<file path="src/rtl/image_eth_pkg.sv">
// Shared Ethernet/IPv4/UDP constants and FSM state encoding for the sobel image
// UDP sender and receiver.
package image_eth_pkg;

  localparam logic [15:0] ETHERTYPE_IPV4 = 16'h0800;
  localparam logic [7:0]  IP_PROTO_UDP   = 8'd17;
  localparam logic [7:0]  IP_VER_IHL     = 8'h45;

  localparam int ETH_HDR_LEN  = 14;
  localparam int IP_HDR_LEN   = 20;
  localparam int UDP_HDR_LEN  = 8;
  localparam int LINE_NUM_LEN = 2;

  localparam logic [7:0] PREAMBLE_BYTE = 8'h55;
  localparam logic [7:0] SFD_BYTE      = 8'hD5;
  localparam int         PREAMBLE_MAX  = 7;

  typedef enum logic [3:0] {
    ST_IDLE,
    ST_PREAMBLE,
    ST_ETH_HDR,
    ST_IP_HDR,
    ST_UDP_HDR,
    ST_LINE_NUM,
    ST_PAYLOAD,
    ST_TAIL,
    ST_DROP
  } eth_state_t;

  function automatic int max_int(input int a, input int b);
    return (a > b) ? a : b;
  endfunction

endpackage

</file>
<file path="src/rtl/ip_csum_acc.sv">
// Byte-serial 16-bit one's-complement accumulator for the IPv4 header checksum.
// sum_ok looks ahead through the current byte so the verdict is ready on the last header byte.
module ip_csum_acc (
  input  logic       clk_eth,
  input  logic       rst_n,
  input  logic       clear,
  input  logic       en,
  input  logic [7:0] data,
  output logic       sum_ok
);

  logic [15:0] acc_reg;
  logic [15:0] acc_next;
  logic        hi_reg;
  logic [15:0] addend;
  logic [16:0] sum_wide;

  // End-around carry cannot overflow twice: a 17-bit carry implies low half <= FFFE.
  always_comb begin
    addend   = hi_reg ? {data, 8'h00} : {8'h00, data};
    sum_wide = {1'b0, acc_reg} + {1'b0, addend};
    acc_next = acc_reg;
    if (en) begin
      acc_next = sum_wide[15:0] + {15'd0, sum_wide[16]};
    end
  end

  assign sum_ok = (acc_next == 16'hFFFF);

  always_ff @(posedge clk_eth or negedge rst_n) begin
    if (!rst_n) begin
      acc_reg <= 16'h0000;
      hi_reg  <= 1'b1;
    end else if (clear) begin
      acc_reg <= 16'h0000;
      hi_reg  <= 1'b1;
    end else if (en) begin
      acc_reg <= acc_next;
      hi_reg  <= ~hi_reg;
    end
  end

endmodule

</file>
<file path="src/rtl/udp_image_rx.sv">
// GMII-style Rx parser: filters Ethernet/IPv4/UDP headers and streams one packed binary image
// line per accepted packet. Define IP_CSUM_CHECK_EN to enforce the IPv4 header checksum.
module udp_image_rx
  import image_eth_pkg::*;
#(
  parameter int          IMAGE_WIDTH    = 1280,
  parameter int          IMAGE_HEIGHT   = 720,
  parameter logic [47:0] LOCAL_MAC      = 48'h00_00_00_00_00_00,
  parameter logic [31:0] LOCAL_IP       = 32'hc0_a8_00_02,
  parameter logic [15:0] LOCAL_UDP_PORT = 16'd5000,
  parameter int          DATA_LENGTH    = IMAGE_WIDTH / 8 + 2
) (
  input  logic        clk_eth,
  input  logic        rst_n,
  input  logic        rx_dv,
  input  logic [7:0]  rx_data,
  output logic [7:0]  pix_data,
  output logic        pix_valid,
  output logic [15:0] line_num,
  output logic        line_start,
  output logic        line_end,
  output logic        line_err,
  output logic [15:0] drop_cnt
);

  localparam int          PIX_BYTES   = IMAGE_WIDTH / 8;
  localparam int          CNT_W       = $clog2(max_int(PIX_BYTES, IP_HDR_LEN));
  localparam logic [15:0] UDP_LEN_EXP = 16'(DATA_LENGTH + UDP_HDR_LEN);

  // Byte index (within the current header) completing each filtered field.
  localparam int MAC_LAST_IDX   = 5;
  localparam int IP_VER_IDX     = 0;
  localparam int IP_PROTO_IDX   = 9;
  localparam int UDP_DPORT_LAST = 3;
  localparam int UDP_LEN_LAST   = 5;

  eth_state_t        state_reg, state_next;
  eth_state_t        hdr_after;
  logic [CNT_W-1:0]  cnt_reg, cnt_next;
  logic [2:0]        pre_cnt_reg, pre_cnt_next;
  logic [39:0]       sh_reg;
  logic [15:0]       pend_line_reg, pend_line_next;
  logic [7:0]        pix_data_reg, pix_data_next;
  logic              pix_valid_reg, pix_valid_next;
  logic [15:0]       line_num_reg, line_num_next;
  logic              line_start_reg, line_start_next;
  logic              line_end_reg, line_end_next;
  logic              line_err_reg, line_err_next;
  logic [15:0]       drop_cnt_reg;
  logic              drop_inc;
  logic              hdr_last, hdr_bad, hdr_state;
  logic              csum_ok;
  logic              mac_ok;
  logic [15:0]       f16;
  logic [31:0]       f32;
  logic [47:0]       f48;
  int                idx;

  assign idx    = int'(cnt_reg);
  assign f16    = {sh_reg[7:0], rx_data};
  assign f32    = {sh_reg[23:0], rx_data};
  assign f48    = {sh_reg[39:0], rx_data};
  assign mac_ok = (f48 == LOCAL_MAC) || (f48 == '1);

`ifdef IP_CSUM_CHECK_EN
  ip_csum_acc u_ip_csum_acc (
    .clk_eth (clk_eth),
    .rst_n   (rst_n),
    .clear   (state_reg != ST_IP_HDR),
    .en      ((state_reg == ST_IP_HDR) && rx_dv),
    .data    (rx_data),
    .sum_ok  (csum_ok)
  );
`else
  assign csum_ok = 1'b1;
`endif

  assign hdr_state = (state_reg == ST_ETH_HDR) || (state_reg == ST_IP_HDR) ||
                     (state_reg == ST_UDP_HDR) || (state_reg == ST_LINE_NUM);

  // Per-header field filter, evaluated on the byte that completes each field.
  always_comb begin
    hdr_last  = 1'b0;
    hdr_bad   = 1'b0;
    hdr_after = ST_IDLE;
    case (state_reg)
      ST_ETH_HDR: begin
        hdr_last  = (idx == ETH_HDR_LEN - 1);
        hdr_after = ST_IP_HDR;
        hdr_bad   = ((idx == MAC_LAST_IDX) && !mac_ok) ||
                    (hdr_last && (f16 != ETHERTYPE_IPV4));
      end
      ST_IP_HDR: begin
        hdr_last  = (idx == IP_HDR_LEN - 1);
        hdr_after = ST_UDP_HDR;
        hdr_bad   = ((idx == IP_VER_IDX) && (rx_data != IP_VER_IHL)) ||
                    ((idx == IP_PROTO_IDX) && (rx_data != IP_PROTO_UDP)) ||
                    (hdr_last && ((f32 != LOCAL_IP) || !csum_ok));
      end
      ST_UDP_HDR: begin
        hdr_last  = (idx == UDP_HDR_LEN - 1);
        hdr_after = ST_LINE_NUM;
        hdr_bad   = ((idx == UDP_DPORT_LAST) && (f16 != LOCAL_UDP_PORT)) ||
                    ((idx == UDP_LEN_LAST) && (f16 != UDP_LEN_EXP));
      end
      ST_LINE_NUM: begin
        hdr_last  = (idx == LINE_NUM_LEN - 1);
        hdr_after = ST_PAYLOAD;
        hdr_bad   = hdr_last && (int'(f16) >= IMAGE_HEIGHT);
      end
      default: ;
    endcase
  end

  always_comb begin
    state_next      = state_reg;
    cnt_next        = cnt_reg;
    pre_cnt_next    = pre_cnt_reg;
    pend_line_next  = pend_line_reg;
    line_num_next   = line_num_reg;
    pix_data_next   = 8'h00;
    pix_valid_next  = 1'b0;
    line_start_next = 1'b0;
    line_end_next   = 1'b0;
    line_err_next   = 1'b0;
    drop_inc        = 1'b0;

    if (hdr_state) begin
      if (!rx_dv) begin
        state_next = ST_IDLE;
        drop_inc   = 1'b1;
      end else if (hdr_bad) begin
        state_next = ST_DROP;
        drop_inc   = 1'b1;
      end else if (hdr_last) begin
        state_next = hdr_after;
        cnt_next   = '0;
        if (state_reg == ST_LINE_NUM) begin
          pend_line_next = f16;
        end
      end else begin
        cnt_next = cnt_reg + CNT_W'(1);
      end
    end else begin
      case (state_reg)
        ST_IDLE: begin
          if (rx_dv) begin
            if (rx_data == PREAMBLE_BYTE) begin
              state_next   = ST_PREAMBLE;
              pre_cnt_next = 3'd1;
            end else begin
              state_next = ST_DROP;
            end
          end
        end
        ST_PREAMBLE: begin
          if (!rx_dv) begin
            state_next = ST_IDLE;
          end else if (rx_data == SFD_BYTE) begin
            state_next = ST_ETH_HDR;
            cnt_next   = '0;
          end else if ((rx_data == PREAMBLE_BYTE) && (pre_cnt_reg < 3'(PREAMBLE_MAX))) begin
            pre_cnt_next = pre_cnt_reg + 3'd1;
          end else begin
            state_next = ST_DROP;
          end
        end
        ST_PAYLOAD: begin
          if (!rx_dv) begin
            state_next    = ST_IDLE;
            line_err_next = 1'b1;
          end else begin
            pix_valid_next = 1'b1;
            pix_data_next  = rx_data;
            if (idx == 0) begin
              line_start_next = 1'b1;
              line_num_next   = pend_line_reg;
            end
            if (idx == PIX_BYTES - 1) begin
              line_end_next = 1'b1;
              state_next    = ST_TAIL;
            end else begin
              cnt_next = cnt_reg + CNT_W'(1);
            end
          end
        end
        ST_TAIL, ST_DROP: begin
          if (!rx_dv) begin
            state_next = ST_IDLE;
          end
        end
        default: state_next = ST_IDLE;
      endcase
    end
  end

  always_ff @(posedge clk_eth or negedge rst_n) begin
    if (!rst_n) begin
      state_reg      <= ST_IDLE;
      cnt_reg        <= '0;
      pre_cnt_reg    <= 3'd0;
      sh_reg         <= 40'd0;
      pend_line_reg  <= 16'd0;
      pix_data_reg   <= 8'h00;
      pix_valid_reg  <= 1'b0;
      line_num_reg   <= 16'd0;
      line_start_reg <= 1'b0;
      line_end_reg   <= 1'b0;
      line_err_reg   <= 1'b0;
      drop_cnt_reg   <= 16'd0;
    end else begin
      state_reg      <= state_next;
      cnt_reg        <= cnt_next;
      pre_cnt_reg    <= pre_cnt_next;
      pend_line_reg  <= pend_line_next;
      pix_data_reg   <= pix_data_next;
      pix_valid_reg  <= pix_valid_next;
      line_num_reg   <= line_num_next;
      line_start_reg <= line_start_next;
      line_end_reg   <= line_end_next;
      line_err_reg   <= line_err_next;
      if (rx_dv) begin
        sh_reg <= {sh_reg[31:0], rx_data};
      end
      if (drop_inc && (drop_cnt_reg != 16'hFFFF)) begin
        drop_cnt_reg <= drop_cnt_reg + 16'd1;
      end
    end
  end

  assign pix_data   = pix_data_reg;
  assign pix_valid  = pix_valid_reg;
  assign line_num   = line_num_reg;
  assign line_start = line_start_reg;
  assign line_end   = line_end_reg;
  assign line_err   = line_err_reg;
  assign drop_cnt   = drop_cnt_reg;

endmodule

</file>
<file path="config.mk">
export PLATFORM = ihp-sg13g2
export DESIGN_NAME = udp_image_rx
export DESIGN_NICKNAME = d
export VERILOG_FILES = /design/src/rtl/image_eth_pkg.sv /design/src/rtl/ip_csum_acc.sv /design/src/rtl/udp_image_rx.sv
export SDC_FILE = /design/constraint.sdc
export NUM_CORES = 1
export LEC_CHECK = 0
export ABC_AREA = 0
export BUFFER_PORTS_ARGS = -buffer_cell sg13g2_buf_2
export CAP_MARGIN = 5
export CELL_PAD_IN_SITES_DETAIL_PLACEMENT = 1
export CELL_PAD_IN_SITES_GLOBAL_PLACEMENT = 2
export CORE_AREA = 18 18 128 239
export CTS_BUF_LIST = sg13g2_buf_2 sg13g2_buf_4 sg13g2_buf_8
export CTS_CLUSTER_DIAMETER = 30
export DETAILED_ROUTE_END_ITERATION = 10
export DIE_AREA = 0 0 146 257
export HOLD_SLACK_MARGIN = 0.03
export PLACE_DENSITY = 0.87
export RECOVER_POWER = 25
export SETUP_SLACK_MARGIN = 0.05
export SLEW_MARGIN = 10
export SYNTH_ARGS = -nofsm -noshare
export SYNTH_HDL_FRONTEND = slang
export SYNTH_SLANG_ARGS = --single-unit
</file>
<file path="constraint.sdc">
create_clock -name clk_eth -period 2.3 [get_ports clk_eth]
set_input_delay 0.46 -clock clk_eth [delete_from_list [all_inputs] [get_ports clk_eth]]
set_output_delay 0.46 -clock clk_eth [all_outputs]
set_load 0.01 [all_outputs]
</file>
* Yosys cells after proc, flatten, opt, wreduce, memory -nomap -nowiden
Index checks and enable logic that the tools add are counted.
** Word-level totals
- Register bits :: 115
- Latch bits :: 0
- RAM bits :: 0
- ROM bits :: 0
- Input bits :: 11
- Output and inout port bits :: 44
- Logic and storage cells :: 141
- Memories kept :: 0
** Operators by class
- Add/subtract/negate cells :: 3
- Multiply operators :: 0
- Div/mod/pow operators :: 0
- Order comparisons :: 2
- Eq/ne operators :: 41
- Shift operators :: 0
- Multiplexer cells :: 51
- Bitwise operators :: 2
- Reduce and logical (&&, ||, !) cells :: 30
** Operators by type and width (number)
- 8-bit 2-to-1 mux :: 11
- 48-bit equality test, second input constant :: 1
- 48-bit zero test :: 1
- 4-bit 2-to-1 mux :: 12
- 32-bit zero test :: 1
- 32-bit != test, second input constant :: 1
- 1-bit 2-to-1 mux :: 17
- 16-bit by 1-bit adder with 16-bit output, second input constant :: 1
- 4-bit by 3-bit equality test with 1-bit output, second input constant :: 4
- 8-bit by 4-bit equality test with 1-bit output, second input constant :: 2
- 8-bit by 5-bit equality test with 1-bit output, second input constant :: 2
- 8-bit equality test, second input constant :: 2
- 16-bit by 10-bit >= comparator with 1-bit output, second input constant :: 1
- 16-bit by 12-bit != test with 1-bit output, second input constant :: 1
- 16-bit by 13-bit != test with 1-bit output, second input constant :: 1
- 16-bit != test, second input constant :: 1
- 16-bit by 8-bit != test with 1-bit output, second input constant :: 1
- 2-bit != test, second input constant :: 8
- 4-bit case mux with 4 select lines :: 1
- 8-bit case mux with 2 select lines :: 1
- 3-bit 2-to-1 mux :: 5
- 7-bit AND reduction :: 2
- 3-bit != test, second input constant :: 4
- 3-bit case mux with 4 select lines :: 1
- 26 further kinds :: 47

* Longest topological paths before layout
Gate-level depths: netlist (run 1).
- Word-level depth :: 10
- Gate-level depth with buffers :: 12
- Depth with buffers taken out :: 8

* Least setup slack after synthesis (run 1)
OpenSTA, ideal clock, no wires.
- Path kind :: input port to flip-flop
- From :: input rx_data[0]
- To :: register pend_line_reg[8]
- Setup time :: 0.122 ns
- Data arrival time :: 1.745 ns
- Required time :: 2.178 ns
- Setup slack :: 0.433 ns
- Stages on the path :: 11
- Path through :: buf_8 -> nor3_1 -> nand3_1 -> or4_2 -> nand3_1 -> and4_1 -> buf_2 -> and3_1 -> buf_4 -> buf_8 -> mux2_1
** Between the ends
- Cells in the longest elaborated chain, start to end :: 8
- Elaborated cells between the ends (all ways) :: 26
** Ends and longest elaborated chain
- from (decl) :: RTL line udp_image_rx.sv:16 : input logic [7:0] rx_data,
- parallel branches: the longest is 5 deep, another holds 16-bit by 10-bit >= comparator with 1-bit output
- 1-bit case mux with 4 select lines * :: RTL line udp_image_rx.sv:86 : case (state_reg)
- 1-bit NOT (no source line) *
- 5-bit AND reduction (no source line) *
- to (signal assigned) :: RTL line udp_image_rx.sv:215 : pend_line_reg <= pend_line_next;
- to (decl) :: RTL line udp_image_rx.sv:42 : logic [15:0] pend_line_reg, pend_line_next;
Every way passes the cells marked *.
A chain may end at the register's enable or synchronous reset.

* Worst setup path in the final report (run 1)
- From :: register state_reg[3]
- To :: register line_num_reg[15] (netlist: line_num[15])
** Between the ends
- Cells in the longest elaborated chain, start to end :: 6
- Elaborated cells between the ends (all ways) :: 10
** Ends and longest elaborated chain
- from (decl) :: RTL line udp_image_rx.sv:37 : eth_state_t state_reg, state_next;
- from (signal assigned) :: RTL line udp_image_rx.sv:212 : state_reg <= state_next;
- 4-bit by 2-bit equality test with 1-bit output :: RTL line udp_image_rx.sv:78 : assign hdr_state = (state_reg == ST_ETH_HDR) || (state_reg == ST_IP_HDR) ||
- 1-bit logical OR (2 in series) :: RTL line udp_image_rx.sv:78
- 1-bit logical OR :: RTL line udp_image_rx.sv:79 : (state_reg == ST_UDP_HDR) || (state_reg == ST_LINE_NUM);
- 1-bit NOT (no source line)
- 4-bit AND reduction (no source line) *
- to (signal assigned) :: RTL line udp_image_rx.sv:218 : line_num_reg <= line_num_next;
- to (decl) :: RTL line udp_image_rx.sv:45 : logic [15:0] line_num_reg, line_num_next;
Every way passes the cells marked *; elsewhere a longest branch is shown, timed or not.

==> results of run 1 <==
## synth_stat cells, types with 3 or more instances
| cell | count |
|---|---|
| dfrbpq_1 | 115 |
| mux2_1 | 69 |
| nand4_1 | 28 |
| o21ai_1 | 25 |
| nor2_1 | 24 |
| nand2_1 | 23 |
| nand3_1 | 22 |
| and2_1 | 18 |
| nor3_1 | 18 |
| buf_2 | 17 |
| nor4_1 | 17 |
| nor2b_1 | 15 |
| buf_1 | 10 |
| xor2_1 | 10 |
| and4_1 | 9 |
| nand2b_1 | 9 |
| or2_1 | 8 |
| a21oi_1 | 7 |
| inv_1 | 6 |
| and3_1 | 5 |
| buf_4 | 5 |
| buf_8 | 5 |
| nor4_2 | 5 |
| or4_1 | 5 |
| xnor2_1 | 5 |
| a21o_1 | 4 |
| a22oi_1 | 3 |
| and4_2 | 3 |
## through the flow
| stage | util, % | std cells | total power, W | instance area, um2 | hold WS, ns |
|---|---|---|---|---|---|
| global placement | 43.98 | 565 | 0.003247 | 10550 | 0.2686 |
| global route | 49.08 | 627 | 0.005712 | 11780 | 0.2886 |
| floorplan | - | 498 | 0.003150 | 10110 | 0.2557 |
| finish | 49.08 | 627 | 0.005545 | 11780 | 0.2726 |
| CTS | 49.09 | 627 | 0.005567 | 11780 | 0.2773 |
| detailed placement | 43.98 | 565 | 0.003256 | 10550 | 0.2705 |
## kinds of logic (layout without fill, tap and decap cells)
group | after synthesis | count (layout) | share of synthesized area, %
buf+inv | 43 | 172 | 4.449
xor+xnor | 15 | 15 | 2.153
simple gates | 215 | 215 | 21.22
flops | 115 | 115 | 55.71
compound gates | 39 | 39 | 3.695
mux | 71 | 71 | 12.77
## report_power, final
| part | total, W | internal (W) | switching, W |
|---|---|---|---|
| combinational | 0.000268 | 0.000138 | 0.000130 |
| sequential | 0.00297 | 0.00287 | 0.000106 |
| clock | 0.00230 | 0.00157 | 0.000733 |
## worst paths after layout
kind / start / to / slack, ns / cells past startpoint
worst max register to register: state_reg[3]$_DFFE_PN0P_ / line_num[15]$_DFFE_PN0P_ / 0.34 / 8
worst max-delay path: state_reg[3]$_DFFE_PN0P_ / line_num[15]$_DFFE_PN0P_ / 0.34 / 8
worst min register to register: pend_line_reg[12]$_DFFE_PN0P_ / pend_line_reg[12]$_DFFE_PN0P_ / 0.27 / 1
max in group asynchronous: rst_n / sh_reg[24]$_DFFE_PN0P_ / 1.19 / 3
min in group asynchronous: rst_n / drop_cnt[0]$_DFFE_PN0P_ / 0.54 / 1
worst min-delay path: pend_line_reg[12]$_DFFE_PN0P_ / pend_line_reg[12]$_DFFE_PN0P_ / 0.27 / 1
## final cells by class
cell class,instances,area (um2),area share (%)
sequential,115,5634,47.84
multi-input combinational,340,4030,34.22
clock buffer,49,1156,9.815
timing repair buffer,104,852.8,7.242
clock inverter,13,70.76,0.6009
inverter,6,32.66,0.2773
## routing by layer
metal   vias up  global-route usage [%]  wire length, um
Metal1     2135                       -                -
Metal2     2023                   20.03            10900
Metal3       71                   10.74             8397
Metal4        0                  0.1620              417
Metal5        -                       0                0
## worst reg2reg max path, stage by stage (launching register included)
cell,delay [ns]
dfrbpq_1,0.20
buf_1,0.13
nand2b_1,0.22
nor2_1,0.23
nand2_1,0.21
nor2_1,0.20
buf_2,0.20
buf_1,0.23
mux2_1,0.21
==> results.py, run 1 <==
metrics = {
    "placed_design": {
        "io_buffers": 54,
        "place_congestion": 0.5007,
        "pre_cts_ws_ns": 0.1923,
        "hpwl_mm": 14.02,
    },
    "timing": {
        "setup_slack_ns": 0.3407,
        "drv_fanout": 1,
        "fin_crit_sh_pct": 85.19,
        "maxSlewHeadroom_pct": 87.77,
        "finalSetupViolCount": 0,
        "tightest_slew_ns": 0.3067,
        "fin_crit_ns": 1.959,
        "max_freq_mhz": 510.4,
        "rsz0062_at_grt": "false",
        "finalSetupTns_ns": 0,
        "hold_viol": 0,
        "finClkSkew_ns": 0.007153,
        "maxSlewViolCount": 0,
    },
    "finish": {
        "area_delta_synth_final_pct": 16.43,
        "final_cell_mix": "dfrbpq_1 (115), mux2_1 (69), buf_2 (54)",
        "num-fill-cells": 1534,
        "drive_gt1_share_pct": 18.66,
        "insertedDiodeCount": 0,
        "largest_reg_flops": 40,
        "layout.nets": 627,
        "final_common_cell": "dfrbpq_1",
    },
    "yosys": {
        "syn_area_mm2": 0.01011,
        "synth_top_area_share_pct": 55.71,
        "syn_area_per_cell_um2": 20.31,
        "ys_seq_elements": 115,
        "synth_cells": 498,
        "ys_top_cells_by_area": "dfrbpq_1 (56%), mux2_1 (12%), nand4_1 (3.0%)",
        "yosysSeqAreaShare_pct": 55.71,
        "ys_warn_count": 1,
        "synth_top_area_cell": "dfrbpq_1",
        "syn-num-nets": 509,
        "synth-main-ff-cell": "dfrbpq_1",
        "ys_types": 33,
    },
    "critical_path": {
        "crit_buf_inv": 3,
        "crit_path_top_delay_cell": "nor2_1",
        "worstPathRequired_ns": 2.48,
        "path_cells": "buf_1 -> nand2b_1 -> nor2_1 -> nand2_1 -> nor2_1 -> buf_2 -> buf_1 -> mux2_1",
        "arrival_ns": 2.14,
        "crit_type": "register to register",
        "crit_path_end_kind": "register",
        "cp_max_fo": 8,
        "cp_slowest_stage_delay_ns": 0.23,
        "cp_top_family": "simple AND/OR/NAND/NOR gates",
        "cp-start-kind": "register",
    },
    "cts": {
        "postCtsSetupBuffers": 0,
        "cts.reportedPaths.clkPinSlew_ns": 0.03,
        "cts_tree": "done",
        "cts_made_buffers": 49,
        "clk_latency_ns": 0.30,
        "cts_sinks": 115,
        "cts_resized": 0,
        "hold_buffers": 0,
        "cts-root-buf": "buf_8",
        "clock_path_buffers": 3,
        "htreeDepth": 5,
    },
    "global_routing": {
        "grt_first_pass_wirelength_mm": 31.12,
        "overflow": 0,
        "antenna_found_initial": 0,
        "grt_pass1_vias": 4413,
        "grt_max_degree": 17,
        "track_usage_pct": 7.428,
    },
    "floorplanning": {
        "ioPinCount": 55,
        "initial_utilization_pct": 42.15,
        "core_region_area_mm2": 0.02399,
        "dieWidth_um": 146,
        "die_h_um": 257,
        "dieArea_mm2": 0.03752,
        "taps": 0,
        "rows": 58,
    },
    "detailed_routing": {
        "dr.pass1.iters": 4,
        "wl_mm": 19.71,
        "detail-route-antenna-nets": 0,
        "drc": 0,
        "wl_per_cell_um": 31.44,
        "drt-vias-per-instance": 6.745,
        "drt_iter0_markers": 176,
        "vias": 4229,
    },
    "power_and_ir_drop": {
        "p_per_area_mw_per_mm2": 470.9,
        "ir_worst_vdd_mv": 5.359,
        "p_leak_nw": 783.5,
    },
    "hold_path": {
        "hp-class": "register to register",
    },
    "job": {
        "cap_violations": 0,
    },
    "status": {
        "violations": "max-fanout violations",
        "status": "finished with violations",
    },
}
Note: power is estimated with default switching activity, not from simulation.
==> run 2: changes to the inputs <==
Settings changed: BUFFER_PORTS_ARGS -buffer_cell sg13g2_buf_2 to -buffer_cell sg13g2_buf_4, SYNTH_HIERARCHICAL set to 1.
==> run 2 against run 1 <==
Against the previous run: the run still ends with max-fanout violations unresolved; via count fell by 3.1%; register-to-register slack improved by 0.06 ns; design area rose by 2.8%; clock-buffer cell count did not move; first-iteration DRC count fell by 2.8%; synthesized cell count did not move; critical path type unchanged; highest routed layer is now Metal5; sequential cell count did not move; final cell count rose by 0.64%; wire length fell by 3.6%; power fell by 0.27%; combinational power barely moved; setup slack improved by 0.061 ns.
==> results.py, run 2 <==
metrics = {
    "status": {
        "status": "finished with violations",
        "violations": "max-fanout violations",
    },
    "job": {
        "cap_violations": 0,
    },
    "timing": {
        "drv_fanout": 1,
        "finalSetupTns_ns": 0,
        "maxSlewViolCount": 0,
        "max_freq_mhz": 526.8,
        "fin_crit_ns": 1.898,
        "hold_viol": 0,
        "fin_crit_sh_pct": 82.54,
        "finClkSkew_ns": 0.008582,
        "rsz0062_at_grt": "false",
        "tightest_slew_ns": 0.4872,
        "maxSlewHeadroom_pct": 80.57,
        "finalSetupViolCount": 0,
        "setup_slack_ns": 0.4017,
    },
    "power_and_ir_drop": {
        "p_leak_nw": 777.0,
        "p_switching_w": 0.0009512,
        "clkPwrFrac_pct": 41.4,
        "power_w": 0.005530,
        "pwr-share-comb_pct": 4.8,
        "seqPwrFrac_pct": 53.8,
        "swShare_pct": 17.20,
        "p_per_area_mw_per_mm2": 456.8,
        "ir_worst_vdd_mv": 4.720,
        "p_int_w": 0.004579,
    },
    "cts": {
        "cts-root-buf": "buf_8",
        "cts.reportedPaths.clkPinSlew_ns": 0.02,
        "cts_sinks": 115,
        "hold_buffers": 0,
        "postCtsSetupBuffers": 0,
        "cts_tree": "done",
        "cts_made_buffers": 49,
        "clock_path_buffers": 3,
        "clk_latency_ns": 0.30,
        "cts_resized": 0,
        "htreeDepth": 5,
    },
    "critical_path": {
        "cp_slowest_stage_delay_ns": 0.28,
        "cp-start-kind": "register",
        "cp_max_fo": 8,
        "crit_buf_inv": 1,
        "crit_path_top_delay_cell": "nor4_1",
        "path_cells": "nor2_1 -> nand4_1 -> nor4_1 -> nand2b_1 -> and2_1 -> nand3_1 -> buf_1 -> o21ai_1 -> o21ai_1",
        "cp.depth": 9,
        "cp_top_family": "simple AND/OR/NAND/NOR gates",
        "crit_path_end_kind": "register",
        "arrival_ns": 2.07,
        "rr_worst_depth": 9,
        "worstPathRequired_ns": 2.47,
        "crit_type": "register to register",
        "crit_top_cell": "o21ai_1",
    },
    "placed_design": {
        "dpl_cell_area_mm2": 0.01089,
        "hpwl_mm": 14.02,
        "pre_cts_ws_ns": 0.1701,
        "io_buffers": 54,
        "placedCellCount": 569,
        "place_congestion": 0.4962,
    },
    "detailed_routing": {
        "dr.pass1.iters": 4,
        "drc": 0,
        "drt-vias-per-instance": 6.493,
        "vias": 4097,
        "dr_wl_metal3_mm": 8.232,
        "wl_mm": 18.99,
        "drt-metal2-wl_mm": 10.35,
        "wl_metal4_um": 368,
        "drt_iter0_markers": 171,
        "wl_per_cell_um": 30.10,
        "detail-route-antenna-nets": 0,
    },
    "floorplanning": {
        "initial_utilization_pct": 42.15,
        "taps": 0,
        "die_h_um": 257,
        "rows": 58,
        "core_region_area_mm2": 0.02399,
        "dieWidth_um": 146,
        "dieArea_mm2": 0.03752,
        "ioPinCount": 55,
    },
    "yosys": {
        "yosys.cell_count.top_type": "dfrbpq_1",
        "syn_area_mm2": 0.01011,
        "synth_top_area_cell": "dfrbpq_1",
        "yosysSeqAreaShare_pct": 55.71,
        "ys_warn_count": 3,
        "synth_common_cells": "dfrbpq_1 (115), mux2_1 (69), nand4_1 (28), o21ai_1 (25), nor2_1 (24)",
        "synth_cells": 498,
        "ys_top_cells_by_area": "dfrbpq_1 (56%), mux2_1 (12%), nand4_1 (3.0%)",
        "ys_seq_elements": 115,
        "synth-main-ff-cell": "dfrbpq_1",
        "syn-num-nets": 509,
        "synth_top_area_share_pct": 55.71,
        "ys_types": 33,
        "syn_area_per_cell_um2": 20.31,
    },
    "finish": {
        "seqCellArea_mm2": 0.005634,
        "area_delta_synth_final_pct": 19.70,
        "num-fill-cells": 1492,
        "final_cell_mix": "dfrbpq_1 (115), mux2_1 (69), buf_1 (52), buf_4 (52), buf_8 (50)",
        "drive_gt1_share_pct": 18.86,
        "insertedDiodeCount": 0,
        "final_common_cell": "dfrbpq_1",
        "multi_input_area_mm2": 0.004030,
        "stdcell_area_mm2": 0.01211,
        "layout.nets": 631,
        "fin_cells": 631,
        "largest_reg_flops": 40,
    },
    "global_routing": {
        "grt_pass1_vias": 4512,
        "track_usage_pct": 7.318,
        "antenna_found_initial": 0,
        "grt_max_degree": 17,
        "overflow": 0,
        "grt_first_pass_wirelength_mm": 30.75,
    },
    "hold_path": {
        "hold_path_depth": 1,
        "hp-class": "register to register",
    },
}
run 2: power by group through the flow:
stage	sequential [W]	combinational, W	clock (W)
after detailed placement	0.00299	0.000268	0
after floorplan	0.00295	0.000204	0
after global routing	0.00300	0.000297	0.00243
after global placement	0.00299	0.000263	0
final	0.00298	0.000268	0.00229
after CTS	0.00298	0.000272	0.00231
run 2: stage by stage:
| stage | hold WS [ns] | utilization [%] |
|---|---|---|
| after floorplan | 0.2557 | - |
| after global placement | 0.2682 | 45.40 |
| after detailed placement | 0.2708 | 45.40 |
| after CTS | 0.2777 | 50.51 |
| after global routing | 0.2887 | 50.45 |
| final | 0.2734 | 50.45 |
run 2: logic make-up after synthesis:
logic type      synth area share [%]
mux                            12.77
xor+xnor                       2.153
flops                          55.71
compound gates                 3.695
buf+inv                        4.449
simple gates                   21.22
run 2: worst paths after layout:
check | startpoint | to | slack, ns
setup / recovery | sh_reg[2]$_DFFE_PN0P_ | cnt_reg[3]$_DFFE_PN0P_ | 0.40
hold / removal | pend_line_reg[12]$_DFFE_PN0P_ | pend_line_reg[12]$_DFFE_PN0P_ | 0.27
setup reg to reg | sh_reg[2]$_DFFE_PN0P_ | cnt_reg[3]$_DFFE_PN0P_ | 0.40
hold reg to reg | pend_line_reg[12]$_DFFE_PN0P_ | pend_line_reg[12]$_DFFE_PN0P_ | 0.27
max in group asynchronous | rst_n | pix_data[5]$_DFF_PN0_ | 1.16
min in group asynchronous | rst_n | drop_cnt[3]$_DFFE_PN0P_ | 0.63
run 2: routing by layer:
metal | up-vias | GRT usage [%] | share of wire, %
Metal1 | 2154 | - | -
Metal2 | 1885 | 19.11 | 54
Metal3 | 55 | 11.13 | 43
Metal4 | 3 | 0.04984 | 1.9
Metal5 | - | 0 | 0.25
run 2: layout make-up:
cell class / count / area share, %
repair buffers: 108 / 9.772
flip-flops and latches: 115 / 46.54
multi-input cells: 340 / 33.29
clock inverters: 13 / 0.5845
clock buffers: 49 / 9.547
inverters: 6 / 0.2698
==> run 3: changes to the inputs <==
Settings changed: CORE_AREA 18 18 128 239 to 18 18 133 250, DIE_AREA 0 0 146 257 to 0 0 151 268, PLACE_DENSITY 0.87 to 0.84.
Clock period 2.3 ns to 1.7 ns, I/O delays scaled along.
==> run 3 against run 2 <==
Against the previous run: the flow still finishes with violations (max-fanout violations); maximum frequency increased by 12%; clock power increased by 36%; worst hold slack lost 0.014 ns; sequential cell count did not move; wire length increased by 15%; design area up 7.8%; final cell count up 13%; critical path depth unchanged; register-to-register slack worse by 0.39 ns; critical endpoint is now state_reg[1]$_DFFE_PN0P_; largest cell class unchanged; highest routed layer is now Metal4.
==> results.py, run 3 (synthesis gave the netlist of run 2 again) <==
metrics = {
    "timing": {
        "setup_slack_ns": 0.009200,
        "hold_viol": 0,
        "maxSlewViolCount": 0,
        "fin_crit_sh_pct": 99.46,
        "rsz0062_at_grt": "true",
        "finClkSkew_ns": 0.01421,
        "drv_fanout": 1,
        "tightest_slew_ns": 0.2486,
        "finalSetupTns_ns": 0,
        "maxSlewHeadroom_pct": 90.09,
        "fin_crit_ns": 1.691,
        "finalSetupViolCount": 0,
        "max_freq_mhz": 591.4,
    },
    "detailed_routing": {
        "wl_mm": 21.89,
        "drc": 0,
        "drt_iter0_markers": 165,
        "dr_wl_metal3_mm": 9.017,
        "detail-route-antenna-nets": 0,
        "drt-vias-per-instance": 6.342,
        "wl_metal4_um": 255,
        "dr.pass1.iters": 4,
        "drt-metal2-wl_mm": 12.62,
        "wl_per_cell_um": 30.57,
        "vias": 4541,
    },
    "finish": {
        "num-fill-cells": 1711,
        "drive_gt1_share_pct": 24.44,
        "area_delta_synth_final_pct": 29.05,
        "multi_input_area_mm2": 0.004215,
        "post-route-util_pct": 49.34,
        "largest_reg_flops": 40,
        "seqCellArea_mm2": 0.005650,
        "insertedDiodeCount": 0,
        "stdcell_area_mm2": 0.01305,
        "layout.nets": 716,
        "final_cell_mix": "buf_1 (114), dfrbpq_1 (106), mux2_1 (69)",
        "final_common_cell": "buf_1",
    },
    "floorplanning": {
        "core_region_area_mm2": 0.02645,
        "dieWidth_um": 151,
        "die_h_um": 268,
        "taps": 0,
        "initial_utilization_pct": 38.23,
        "ioPinCount": 55,
        "dieArea_mm2": 0.04047,
        "rows": 61,
    },
    "critical_path": {
        "arrival_ns": 1.87,
        "worstPathRequired_ns": 1.88,
        "r2r-end": "state_reg[1]$_DFFE_PN0P_",
        "cp_max_fo": 3,
        "regToRegStartpoint": "sh_reg[12]$_DFFE_PN0P_",
        "reg2reg_slack_ns": 0.009,
        "cp-start-kind": "register",
        "rr_worst_depth": 9,
        "crit_path_end_kind": "register",
        "crit_type": "register to register",
    },
    "cts": {
        "clock_path_buffers": 3,
        "cts.reportedPaths.clkPinSlew_ns": 0.03,
        "cts_tree": "done",
        "htreeDepth": 5,
        "hold_buffers": 0,
        "clk_latency_ns": 0.30,
        "cts_sinks": 115,
        "cts-root-buf": "buf_8",
        "cts_made_buffers": 49,
    },
    "placed_design": {
        "hpwl_mm": 15.34,
        "dpl_cell_area_mm2": 0.01144,
        "io_buffers": 54,
        "pre_cts_ws_ns": -0.2073,
        "place_congestion": 0.4847,
    },
    "hold_path": {
        "holdPathEnd": "pend_line_reg[1]$_DFFE_PN0P_",
        "min_from": "rx_data[1]",
        "hold_path_depth": 2,
        "hp-class": "primary input to register",
    },
    "job": {
        "cap_violations": 0,
    },
    "global_routing": {
        "grt_first_pass_wirelength_mm": 33.76,
        "grt_pass1_vias": 4869,
        "grt_max_degree": 17,
        "track_usage_pct": 7.364,
        "antenna_found_initial": 0,
        "overflow": 0,
    },
    "power_and_ir_drop": {
        "ir_worst_vdd_mv": 9.822,
        "p_leak_nw": 861.5,
        "p_per_area_mw_per_mm2": 585.7,
        "power_w": 0.007644,
    },
    "status": {
        "violations": "max-fanout violations",
        "status": "finished with violations",
    },
}
run 3: layout make-up:
type	instances	area share, %
Multi-Input combinational cell	340	32.30
Inverter	6	0.2502
Sequential cell	115	43.29
Clock inverter	13	0.5422
Timing Repair Buffer	193	14.76
Clock buffer	49	8.856
run 3: per-stage QoR:
step / std cells / hold WS, ns
after floorplan: 498 / 0.2551
after global placement: 635 / 0.2672
after detailed placement: 635 / 0.2688
after CTS: 703 / 0.2378
after global routing: 716 / 0.2329
final: 716 / 0.2593
run 3: how the worst max path moves through the flow:
stage                     slack, ns                      endpoint              startpoint  depth (start not counted)
after floorplan                0.01  pend_line_reg[8]$_DFFE_PN0P_              rx_data[3]                         11
after global placement        -0.19        cnt_reg[6]$_DFFE_PN0P_              rx_data[4]                         11
after detailed placement      -0.21        cnt_reg[6]$_DFFE_PN0P_              rx_data[4]                         11
after CTS                      0.05        cnt_reg[7]$_DFFE_PN0P_  sh_reg[12]$_DFFE_PN0P_                         10
after global routing          -0.08      state_reg[1]$_DFFE_PN0P_  sh_reg[26]$_DFFE_PN0P_                          9
final                         0.009      state_reg[1]$_DFFE_PN0P_  sh_reg[12]$_DFFE_PN0P_                          9
run 3: metal layers:
| layer | up-vias | share of wire (%) | global-route usage, % |
|---|---|---|---|
| Metal1 | 2322 | - | - |
| Metal2 | 2164 | 58 | 19.19 |
| Metal3 | 55 | 41 | 10.85 |
| Metal4 | 0 | 1.2 | 0.1298 |
| Metal5 | - | 0 | 0 |
run 3: what timing repair did:
| action | CTS | global route |
|---|---|---|
| setup buffers | 6 | 14 |
| cloned | 0 | 0 |
| setup endpoints to repair | 34 | 44 |
| resized for setup | 17 | 26 |
| pin swaps | 18 | 33 |
run 3: critical path: stages, from the launching register on:
cell and delay [ns]:
dfrbpq_2 0.19, nor4_2 0.13, nand4_1 0.20, or4_2 0.28, nand3_1 0.07, and4_1 0.17
nand4_1 0.14, nand4_1 0.12, buf_2 0.12, mux2_1 0.16
run 3: where the power goes:
part / switching [W] / internal, W
registers: 0.000139 / 0.00389
clock network: 0.000996 / 0.00213
logic: 0.000240 / 0.000255
total: 0.00138 / 0.00627
